$ cat src/rtl/mips_pkg.sv
// Shared definitions for the fetch stage: opcodes and branch counter encodings.
package mips_pkg;

  localparam logic [5:0] OPC_BEQ = 6'h04;
  localparam logic [5:0] OPC_BNE = 6'h05;

  typedef enum logic [1:0] {
    SNT = 2'b00,
    WNT = 2'b01,
    WT  = 2'b10,
    ST  = 2'b11
  } bht_cnt_e;

  localparam bht_cnt_e BHT_RESET = WNT;

  // Saturating 2-bit counter step: taken moves toward ST, not-taken toward SNT.
  function automatic bht_cnt_e counterNext(input bht_cnt_e cur, input logic taken);
    bht_cnt_e nxt;
    nxt = cur;
    case (cur)
      SNT:     nxt = taken ? WNT : SNT;
      WNT:     nxt = taken ? WT  : SNT;
      WT:      nxt = taken ? ST  : WNT;
      ST:      nxt = taken ? ST  : WT;
      default: nxt = cur;
    endcase
    return nxt;
  endfunction

endpackage

$ cat src/rtl/fetch_stage_bht.sv
// Untagged table of 2-bit branch counters: one combinational read port and
// one synchronous update port. A same-index read during an update sees the
// old value; the new one appears after the edge.
module branch_history_table
  import mips_pkg::*;
#(
  parameter int ENTRIES = 64,
  parameter int IDX     = $clog2(ENTRIES)
) (
  input  logic           i_clock,
  input  logic           i_reset,
  input  logic [IDX-1:0] i_rdIndex,
  output bht_cnt_e       o_rdCounter,
  input  logic           i_updEn,
  input  logic [IDX-1:0] i_updIndex,
  input  logic           i_updTaken
);

  bht_cnt_e r_counters [ENTRIES];

  assign o_rdCounter = r_counters[i_rdIndex];

  // Reset every counter to weakly not-taken; otherwise train the addressed one.
  always_ff @(posedge i_clock or negedge i_reset) begin
    if (!i_reset) begin
      for (int i = 0; i < ENTRIES; i++) begin
        r_counters[i] <= BHT_RESET;
      end
    end else if (i_updEn) begin
      r_counters[i_updIndex] <= counterNext(r_counters[i_updIndex], i_updTaken);
    end
  end

endmodule

$ cat src/rtl/fetch_stage.sv
// Instruction fetch: PC register, branch predecode and next-PC selection.
// Redirects from later stages win over stall; the BHT only steers PC when
// nothing else is in control of it.
module fetch_stage
  import mips_pkg::*;
#(
  parameter logic [31:0] RESET_PC    = 32'h0000_0000,
  parameter int          BHT_ENTRIES = 64
) (
  input  logic        clock,
  input  logic        reset,
  input  logic        stall,
  input  logic [31:0] instructionROMOut,
  input  logic        Branch_out,
  input  logic [31:0] branchTarget,
  input  logic        Jump_out,
  input  logic [31:0] jumpTarget,
  input  logic        bhtUpdate,
  input  logic [31:0] bhtUpdatePC,
  input  logic        bhtTaken,
  output logic [31:0] pc,
  output logic [31:0] pcPlus4,
  output logic        prediction
);

  localparam int IDX = $clog2(BHT_ENTRIES);

  logic [31:0] r_pc;
  logic [31:0] w_pcPlus4;
  logic [5:0]  w_opcode;
  logic [15:0] w_imm;
  logic        w_isBranch;
  logic [31:0] w_offset;
  logic [31:0] w_predTarget;
  bht_cnt_e    w_counter;
  logic        w_prediction;
  logic [31:0] w_nextPc;
  logic        w_unusedBits;

  assign w_pcPlus4    = r_pc + 32'd4;
  assign w_opcode     = instructionROMOut[31:26];
  assign w_imm        = instructionROMOut[15:0];
  assign w_isBranch   = (w_opcode == OPC_BEQ) || (w_opcode == OPC_BNE);
  assign w_offset     = {{14{w_imm[15]}}, w_imm, 2'b00};
  assign w_predTarget = w_pcPlus4 + w_offset;
  assign w_prediction = w_isBranch & w_counter[1];

  assign w_unusedBits = ^{instructionROMOut[25:16], bhtUpdatePC[31:IDX+2], bhtUpdatePC[1:0]};

  branch_history_table #(
    .ENTRIES(BHT_ENTRIES),
    .IDX    (IDX)
  ) u_bht (
    .i_clock    (clock),
    .i_reset    (reset),
    .i_rdIndex  (r_pc[IDX+1:2]),
    .o_rdCounter(w_counter),
    .i_updEn    (bhtUpdate),
    .i_updIndex (bhtUpdatePC[IDX+1:2]),
    .i_updTaken (bhtTaken)
  );

  // Next-PC priority: branch redirect, jump, stall, predicted taken, sequential.
  always_comb begin
    w_nextPc = w_pcPlus4;
    if (Branch_out) begin
      w_nextPc = branchTarget;
    end else if (Jump_out) begin
      w_nextPc = jumpTarget;
    end else if (stall) begin
      w_nextPc = r_pc;
    end else if (w_prediction) begin
      w_nextPc = w_predTarget;
    end
  end

  // PC register, forced to the reset vector asynchronously.
  always_ff @(posedge clock or negedge reset) begin
    if (!reset) begin
      r_pc <= RESET_PC;
    end else begin
      r_pc <= w_nextPc;
    end
  end

  assign pc         = r_pc;
  assign pcPlus4    = w_pcPlus4;
  assign prediction = w_prediction;

endmodule

$ cat config.mk
export PLATFORM = asap7
export DESIGN_NAME = fetch_stage
export DESIGN_NICKNAME = d
export VERILOG_FILES = /design/src/rtl/mips_pkg.sv /design/src/rtl/fetch_stage_bht.sv /design/src/rtl/fetch_stage.sv
export SDC_FILE = /design/constraint.sdc
export NUM_CORES = 1
export LEC_CHECK = 0
export ABC_CLOCK_PERIOD_IN_PS = 710
export BUFFER_PORTS_ARGS = -buffer_cell BUFx3_ASAP7_75t_R
export CORE_MARGIN = 1.2
export CORE_UTILIZATION = 30
export CORNER = TC
export CTS_CLUSTER_SIZE = 25
export DETAILED_ROUTE_END_ITERATION = 8
export GPL_TIMING_DRIVEN = 0
export SLEW_MARGIN = 30
export SYNTH_ARGS = -nofsm -noshare
export SYNTH_HDL_FRONTEND = slang
export SYNTH_HIERARCHICAL = 1
export SYNTH_MINIMUM_KEEP_SIZE = 0
export SYNTH_SLANG_ARGS = --single-unit
$ cat constraint.sdc
# times in ps, capacitances in fF
create_clock -name clock -period 710 [get_ports clock]
set_clock_uncertainty 20 [all_clocks]
set_input_delay 71 -clock clock [delete_from_list [all_inputs] [get_ports clock]]
set_output_delay 71 -clock clock [all_outputs]
set_load 5 [all_outputs]
==> impl_metrics.tcl, run 1 <==
set metrics [dict create \
    outcome "completed" \
    preCtsSetupSlack_ps 41.4 \
    cts_root_buf "BUFx8" \
    coreArea_sq_um 677 \
    dp_cells 2238 \
    die_area_sq_um 819 \
    route.m4.wl_microns 731 \
    cp.arrival_ps 595 \
    endpoint_kind "output port" \
    layout-drive-gt1-share_pct 44.2 \
    cts_tree "done" \
    finalCritPeriodShare_pct 96.7 \
    period_minus_slack_ps 686 \
    cp_max_fo 10 \
    initial_core_util_pct 30.4 \
    min_path_type "primary input to register" \
    syn_avg_cell_area_sq_um 0.123 \
    nets 2163 \
    setup_viol 0 \
    clock_latency_ps 88 \
    gr-total-overflow 0 \
    hpwlAfterDp_microns 5170 \
    grt_max_degree 59 \
    wl_m3_microns 3250 \
    fin_area_sq_um 243 \
    max_slew.worst_pin.slew_ps 165 \
    rrSetupSlack_ps 53 \
    vias_per_cell 7.78 \
    cts_setup_buffers 0 \
    rows 96 \
    combPwrFrac_pct 41.9 \
    max_freq_mhz 1460 \
    drv_cap 0 \
    vdd.ir_drop.worst_mv 2.62 \
    path_class "register to output port" \
    r2r_start "pc[2]$_DFFE_PN0P_" \
    ios 200 \
    power_frac_seq_pct 29.6 \
    rsz0062_at_grt "no" \
    syn_area_sq_um 206 \
    clkPwrFrac_pct 28.5 \
    leakage_uw 0.185 \
    crit_path_start_kind "register" \
    swShare_pct 36.9 \
    syn_to_final_growth_pct 17.9 \
    drt-initial-drc-count 440 \
    vias 17700 \
    power.switching_uw 405 \
    clock_sinks 160 \
    antenna_cells 0 \
    grt_pass1_vias 15300 \
    drt-m2-wl_microns 2520 \
    seq_area_sq_um 60.7 \
    portBuffers 156 \
    maxSlewViolCount 0 \
    antenna_left 0 \
    cts_buffer_depth 2 \
    clk_pin_slew_ps 14 \
    reg2reg_to "pc[19]$_DFFE_PN0P_" \
    layout.cells.non_filler 2278 \
    hold_depth 3 \
    worstHoldStart "jumpTarget[16]" \
    cp.required_ps 619 \
    h-tree-depth 4 \
    wire_per_inst_microns 2.94 \
    drc_errors 0 \
    grt_first_pass_wirelength_microns 9600 \
    multi_input_area_sq_um 126 \
    drt-pass1-iter-count 4 \
    p_total_uw 1100 \
    intPower_uw 694 \
    min_to "pc[16]$_DFFE_PN0P_" \
    wl_microns 6690 \
    cts_made_buffers 17 \
    r2r_cells 17 \
    hold_violations 0 \
    finalWorstSetupSlack_ps 23.5 \
    netlist_instances 1681 \
    p_per_area_nw_per_um2 4530 \
    ys_warn_count 33 \
    placedInstanceArea_sq_um 235 \
    place.gp.congestion 0.594 \
    die_y_microns 28.6 \
    fill_cells 3295 \
    die_w_microns 28.6 \
    grt_use_total_pct 9.58 \
    max_slew_margin_pct 48.3 \
    finalSetupTns_ps 0 \
]
-- how the worst max path moves through the flow --
stage                                 start            endpoint  slack (ps)  cells past startpoint
after global routing      pc[3]$_DFFE_PN0P_          prediction           1                     16
after global placement    pc[2]$_DFFE_PN0P_  pc[18]$_DFFE_PN0P_          41                     18
after floorplan           pc[2]$_DFFE_PN0P_  pc[19]$_DFFE_PN0P_          66                     17
final                     pc[3]$_DFFE_PN0P_          prediction          24                     16
after CTS                 pc[2]$_DFFE_PN0P_          prediction           6                     15
after detailed placement  pc[2]$_DFFE_PN0P_  pc[18]$_DFFE_PN0P_          41                     18
-- metrics by stage --
step | util (%) | hold WS, ps
detailed placement | 34.6 | 40.0
global route | 35.9 | 1.49
floorplan | - | 24.3
CTS | 35.9 | 0.221
global placement | 34.5 | 38.6
finish | 35.9 | 5.11
-- layer usage --
metal,part of all wire (%),vias up,global-route usage (%)
M7,0,-,0
M2,38,9935,22.6
M6,0,0,0
M5,2.9,0,2.32
M3,49,1382,19.4
M1,-,6247,-
M4,11,151,2.34
-- registers in the layout (all words and copies together), names as in the netlist --
name	cells
u_bht/r_counters	128
pc	32
-- layout by cell type (no fill, tap or decap), drive strengths merged, types with 12 or more instances in the layout --
master       n
OAI21       23
AO221       17
OR3         46
AND2       117
AND3        53
BUF        324
AO21       190
NAND2      207
OR4         26
OA211      125
DFFASRHQN  160
XNOR2       60
NOR2        79
OA21       129
TIEHI      160
MAJ         12
INV        169
OR2         37
AOI21       14
-- what timing repair did --
| item | in CTS | in global routing |
|---|---|---|
| gates resized for setup | 2 | 1 |
| hold endpoints to repair | 51 | 0 |
| endpoints found under the setup margin | 1 | 1 |
| hold buffers | 10 | 0 |
-- critical path, stage by stage (launching register included) --
cell and delay [ps]:
DFFASRHQNx1 55, BUFx3 28, INVx1 23, BUFx2 38, BUFx2 34, NAND2x1 10, OA211x2 35, OR3x1 29
OA211x2 35, AO21x1 23, OA211x2 31, AO21x1 25, NAND2x1 17, OR2x2 26, INVx2 23, BUFx3 41
BUFx3 33
-- power by group through the flow --
stage / clock, uW / combinational (uW) / sequential [uW]
finish: 313 / 461 / 326
floorplan: 0 / 366 / 322
global placement: 0 / 451 / 331
CTS: 316 / 458 / 326
global route: 324 / 477 / 329
detailed placement: 0 / 456 / 330
-- layout make-up --
| cell class | instances | area share [%] |
|---|---|---|
| Multi-Input combinational cell | 1221 | 52.0 |
| Sequential cell | 160 | 25.0 |
| Tie cell | 160 | 2.88 |
| Buffer | 137 | 4.90 |
| Tap cell | 241 | 2.89 |
| Inverter | 161 | 2.92 |
| Clock inverter | 11 | 0.756 |
| Timing Repair Buffer | 168 | 6.31 |
| Clock buffer | 19 | 2.33 |
Note: power is estimated with default switching activity, not from simulation.
==> run 2: changes to the inputs <==
--- a/config.mk
+++ b/config.mk
@@ -13,6 +13,7 @@
 export CTS_CLUSTER_SIZE = 25
 export DETAILED_ROUTE_END_ITERATION = 8
 export GPL_TIMING_DRIVEN = 0
+export PLACE_DENSITY = 0.55
 export SLEW_MARGIN = 30
 export SYNTH_ARGS = -nofsm -noshare
 export SYNTH_HDL_FRONTEND = slang
==> run 2 against run 1 <==
Compared with the run above:
- sequential power barely moved
- first-iteration DRC count rose by 4.3%
- via count up 0.81%
- utilization is 0.22 points higher
- hold slack better by 0.53 ps
- non-clock buffer count grew 5
- critical path type unchanged
- largest power group unchanged
==> impl_metrics.tcl, run 2 (same netlist as run 1, synthesis figures left out) <==
set metrics [dict create \
    outcome "completed" \
    cts_tree "done" \
    rrSetupSlack_ps 51 \
    ios 200 \
    clock_sinks 160 \
    drt-initial-drc-count 459 \
    drt-pass1-iter-count 4 \
    intPower_uw 699 \
    wire_per_inst_microns 3.03 \
    die_area_sq_um 819 \
    drv_cap 0 \
    grt_first_pass_wirelength_microns 9850 \
    cts_root_buf "BUFx8" \
    fin_util_pct 36.1 \
    final_common_cell "NAND2x1" \
    rows 96 \
    final_cell_mix "NAND2x1, BUFx3, DFFASRHQNx1, TIEHIx1, INVx1" \
    hold_slack_ps 5.63 \
    use_m3_pct 20.6 \
    crit_path_start_kind "register" \
    max_slew.worst_pin.slew_ps 141 \
    h-tree-depth 4 \
    antenna_left 0 \
    finalWorstSetupSlack_ps 23.2 \
    swShare_pct 37.4 \
    cts_buffer_depth 2 \
    use_m2_pct 22.8 \
    clock_latency_ps 85 \
    crit_path_start "pc[3]$_DFFE_PN0P_" \
    largest_reg_flops 128 \
    hpwlAfterDp_microns 5310 \
    cp.arrival_ps 596 \
    grt_max_degree 61 \
    wl_microns 6930 \
    clk_pin_slew_ps 14 \
    use_m4_pct 2.65 \
    portBuffers 156 \
    die_w_microns 28.6 \
    cp_max_fo 10 \
    endpoint_kind "output port" \
    combPwrFrac_pct 41.4 \
    fill_cells 3413 \
    coreArea_sq_um 677 \
    clkPwrFrac_pct 29.5 \
    power_frac_seq_pct 29.2 \
    cp.required_ps 619 \
    power.switching_uw 418 \
    cts_made_buffers 17 \
    min_path_type "primary input to register" \
    rsz0062_at_grt "no" \
    p_per_area_nw_per_um2 4570 \
    gr-total-overflow 0 \
    drc_errors 0 \
    max_slew_margin_pct 56.1 \
    finalCritPeriodShare_pct 96.7 \
    path_class "register to output port" \
    preCtsSetupSlack_ps 38.2 \
    p_total_uw 1120 \
    hold_violations 0 \
    largest-register "u_bht/r_counters" \
    leakage_uw 0.186 \
    initial_core_util_pct 30.4 \
    vias_per_cell 7.82 \
    gr-max-usage-layer "M2" \
    die_y_microns 28.6 \
    grt_pass1_vias 15300 \
    nets 2168 \
    antenna_cells 0 \
    vdd.ir_drop.worst_mv 2.60 \
    setup_viol 0 \
    maxSlewViolCount 0 \
    syn_to_final_growth_pct 18.6 \
    grt_use_total_pct 9.87 \
    r2r_start "pc[2]$_DFFE_PN0P_" \
    place.gp.congestion 0.612 \
    worstHoldStart "instructionROMOut[0]" \
    finalSetupTns_ps 0 \
    vias 17900 \
    max_freq_mhz 1460 \
    period_minus_slack_ps 687 \
    layout-drive-gt1-share_pct 44.4 \
]
-- run 2: power groups by stage --
stage                     Combinational (uW)  Sequential [uW]  Clock, uW
after global routing                     480              328        340
final                                    462              326        329
after floorplan                          366              322          0
after detailed placement                 457              330          0
after global placement                   453              331          0
after CTS                                460              326        331
-- run 2: critical path, cell delays in order, from the launching register on --
cell and delay, ps:
DFFASRHQNx1 55, BUFx3 28, INVx1 25, BUFx2 38
BUFx2 35, NAND2x1 10, OA211x2 35, OR3x1 28
OA211x2 35, AO21x1 23, OA211x2 31, AO21x1 28
NAND2x1 19, OR2x2 26, INVx2 20, BUFx4f 38
BUFx3 30
-- run 2: routing by layer --
layer	up-vias	routed length, microns
M1	6257	-
M2	10300	2700
M3	1192	3440
M4	143	618
M5	4	160
M6	0	5
M7	-	0
-- run 2: timing repair --
item / CTS / global route
setup endpoints to repair: 1 / 1
resized for setup: 3 / 1
setup buffers: 0 / 0
hold buffers: 15 / 0
endpoints found under the hold margin: 50 / 0
-- run 2: worst paths after layout --
check	end	cells past startpoint
max	prediction	16
min	pc[2]$_DFFE_PN0P_	4
max reg2reg	pc[19]$_DFFE_PN0P_	17
min reg2reg	pc[26]$_DFFE_PN0P_	1
max in group asynchronous	u_bht/r_counters[78]$_DFFE_PN1P_	4
min in group asynchronous	u_bht/r_counters[100]$_DFFE_PN1P_	3
-- run 2: area by class of cell --
class	count	area, sq um	area share, %
well taps	241	7.03	2.87
clock inverters	13	2.92	1.19
repair buffers	173	15.7	6.42
plain buffers	137	11.9	4.88
tie cells	160	7.00	2.86
flip-flops and latches	160	60.7	24.8
inverters	161	7.09	2.90
clock buffers	19	5.69	2.33
multi-input cells	1221	126	51.7
-- run 2: per-stage QoR --
step           instances  instance area (sq um)
3_3_place_gp        2236                    234
6_report            2285                    244
2_1_floorplan       1839                    213
5_1_grt             2285                    244
4_1_cts             2285                    244
3_5_place_dp        2238                    235
==> run 3: changes to the inputs <==
--- a/config.mk
+++ b/config.mk
@@ -13,6 +13,7 @@
 export CTS_CLUSTER_SIZE = 25
 export DETAILED_ROUTE_END_ITERATION = 8
 export GPL_TIMING_DRIVEN = 0
+export MAX_ROUTING_LAYER = M5
 export PLACE_DENSITY = 0.55
 export SLEW_MARGIN = 30
 export SYNTH_ARGS = -nofsm -noshare
==> run 3 against run 2 <==
Compared with the run above:
- die area is the same
- sequential power is essentially flat
- final area is the same
- critical path type unchanged
- largest cell class unchanged
- highest routed layer is now M5
==> impl_metrics.tcl, run 3 (same netlist as run 1, synthesis figures left out) <==
set metrics [dict create \
    grt_first_pass_wirelength_microns 9850 \
    vias 17700 \
    drt-pass1-iter-count 4 \
    drv_cap 0 \
    layout-drive-gt1-share_pct 44.4 \
    p_per_area_nw_per_um2 4570 \
    antenna_left 0 \
    antenna_cells 0 \
    grt_max_degree 61 \
    vias_per_cell 7.75 \
    wl_microns 6910 \
    r2r_cells 17 \
    portBuffers 156 \
    clock_sinks 160 \
    drc_errors 0 \
    maxSlewViolCount 0 \
    coreArea_sq_um 677 \
    gr-total-overflow 0 \
    fill_cells 3413 \
    p_total_uw 1120 \
    clk_pin_slew_ps 16 \
    hpwlAfterDp_microns 5310 \
    hold_depth 3 \
    syn_to_final_growth_pct 18.6 \
    largest-register "u_bht/r_counters" \
    path_class "register to output port" \
    hold_violations 0 \
    grt_use_total_pct 12.8 \
    die_w_microns 28.6 \
    max_slew_margin_pct 55.8 \
    rows 96 \
    max_freq_mhz 1450 \
    rsz0062_at_grt "no" \
    die_y_microns 28.6 \
    cp.arrival_ps 597 \
    endpoint_kind "output port" \
    cts_root_buf "BUFx8" \
    cts_tree "done" \
    outcome "completed" \
    cp_max_fo 10 \
    wire_per_inst_microns 3.02 \
    ios 200 \
    cts_buffer_depth 2 \
    grt_pass1_vias 15300 \
    clock_latency_ps 85 \
    min_path_type "primary input to register" \
    crit_path_start_kind "register" \
    finalSetupTns_ps 0 \
    final_cell_mix "NAND2x1, BUFx3, DFFASRHQNx1, TIEHIx1, INVx1" \
    setup_viol 0 \
    vdd.ir_drop.worst_mv 2.59 \
    place.gp.congestion 0.683 \
    die_area_sq_um 819 \
    initial_core_util_pct 30.4 \
    period_minus_slack_ps 688 \
    largest_reg_flops 128 \
    hold_slack_ps 5.15 \
    finalCritPeriodShare_pct 96.9 \
    h-tree-depth 4 \
    drt-initial-drc-count 475 \
    nets 2168 \
    leakage_uw 0.186 \
    final_common_cell "NAND2x1" \
    max_slew.worst_pin.slew_ps 141 \
    cts_made_buffers 17 \
    cp.required_ps 619 \
]
-- run 3: cell counts in the layout (fill, tap and decap cells not counted) --
Identical to the previous run, type by type.
-- run 3: metrics by stage --
step                worst slack, ps  util, %  instances  area [sq um]
global route                   1.22     36.1       2285           244
finish                         22.0     36.1       2285           244
global placement               35.8     34.5       2236           234
floorplan                      66.3        -       1839           213
detailed placement             38.1     34.6       2238           235
CTS                            4.32     36.1       2285           244
-- run 3: per-layer routing --
metal / GRT usage [%] / wire [microns] / vias to the layer above
M7: - / 0 / -
M6: - / 0 / 0
M5: 2.20 / 189 / 0
M4: 2.62 / 638 / 150
M3: 20.4 / 3410 / 1183
M2: 22.7 / 2670 / 10100
M1: - / - / 6258
-- run 3: path summary, 6_finish.rpt --
kind / endpoint / startpoint / slack [ps]
min in group asynchronous: u_bht/r_counters[100]$_DFFE_PN1P_ / reset / 11
worst max register to register: pc[19]$_DFFE_PN0P_ / pc[2]$_DFFE_PN0P_ / 51
max in group asynchronous: u_bht/r_counters[78]$_DFFE_PN1P_ / reset / 528
worst min register to register: pc[26]$_DFFE_PN0P_ / pc[26]$_DFFE_PN0P_ / 50
worst max-delay path: prediction / pc[3]$_DFFE_PN0P_ / 22
worst min-delay path: pc[0]$_DFFE_PN0P_ / branchTarget[0] / 5
-- run 3: worst max-delay path, cell delays in order, from the launching register on --
cell and delay (ps):
DFFASRHQNx1 55, BUFx3 28, INVx1 25, BUFx2 39, BUFx2 35, NAND2x1 10, OA211x2 35, OR3x1 29
OA211x2 35, AO21x1 23, OA211x2 31, AO21x1 28, NAND2x1 19, OR2x2 26, INVx2 21, BUFx4f 38
BUFx3 30
-- run 3: cell type report --
cell class,count,area [sq um],share of cell area [%]
multi-input cells,1221,126,51.7
flip-flops and latches,160,60.7,24.8
well taps,241,7.03,2.87
plain buffers,137,11.9,4.88
tie cells,160,7.00,2.86
clock buffers,19,5.69,2.33
clock inverters,13,2.92,1.19
repair buffers,173,15.7,6.42
inverters,161,7.09,2.90
-- run 3: power by group --
group | internal [uW] | switching, uW | leakage (uW)
Clock | 184 | 145 | 0.0111
Combinational | 230 | 232 | 0.147
Sequential | 285 | 40.9 | 0.0279
Total | 699 | 417 | 0.186
-- run 3: what timing repair did --
action                                  CTS  global route
gates resized for setup                   3             1
hold endpoints to repair                 50             0
endpoints found under the setup margin    1             1
setup buffers                             0             0
hold buffers                             15             0
pin swaps                                 0             0
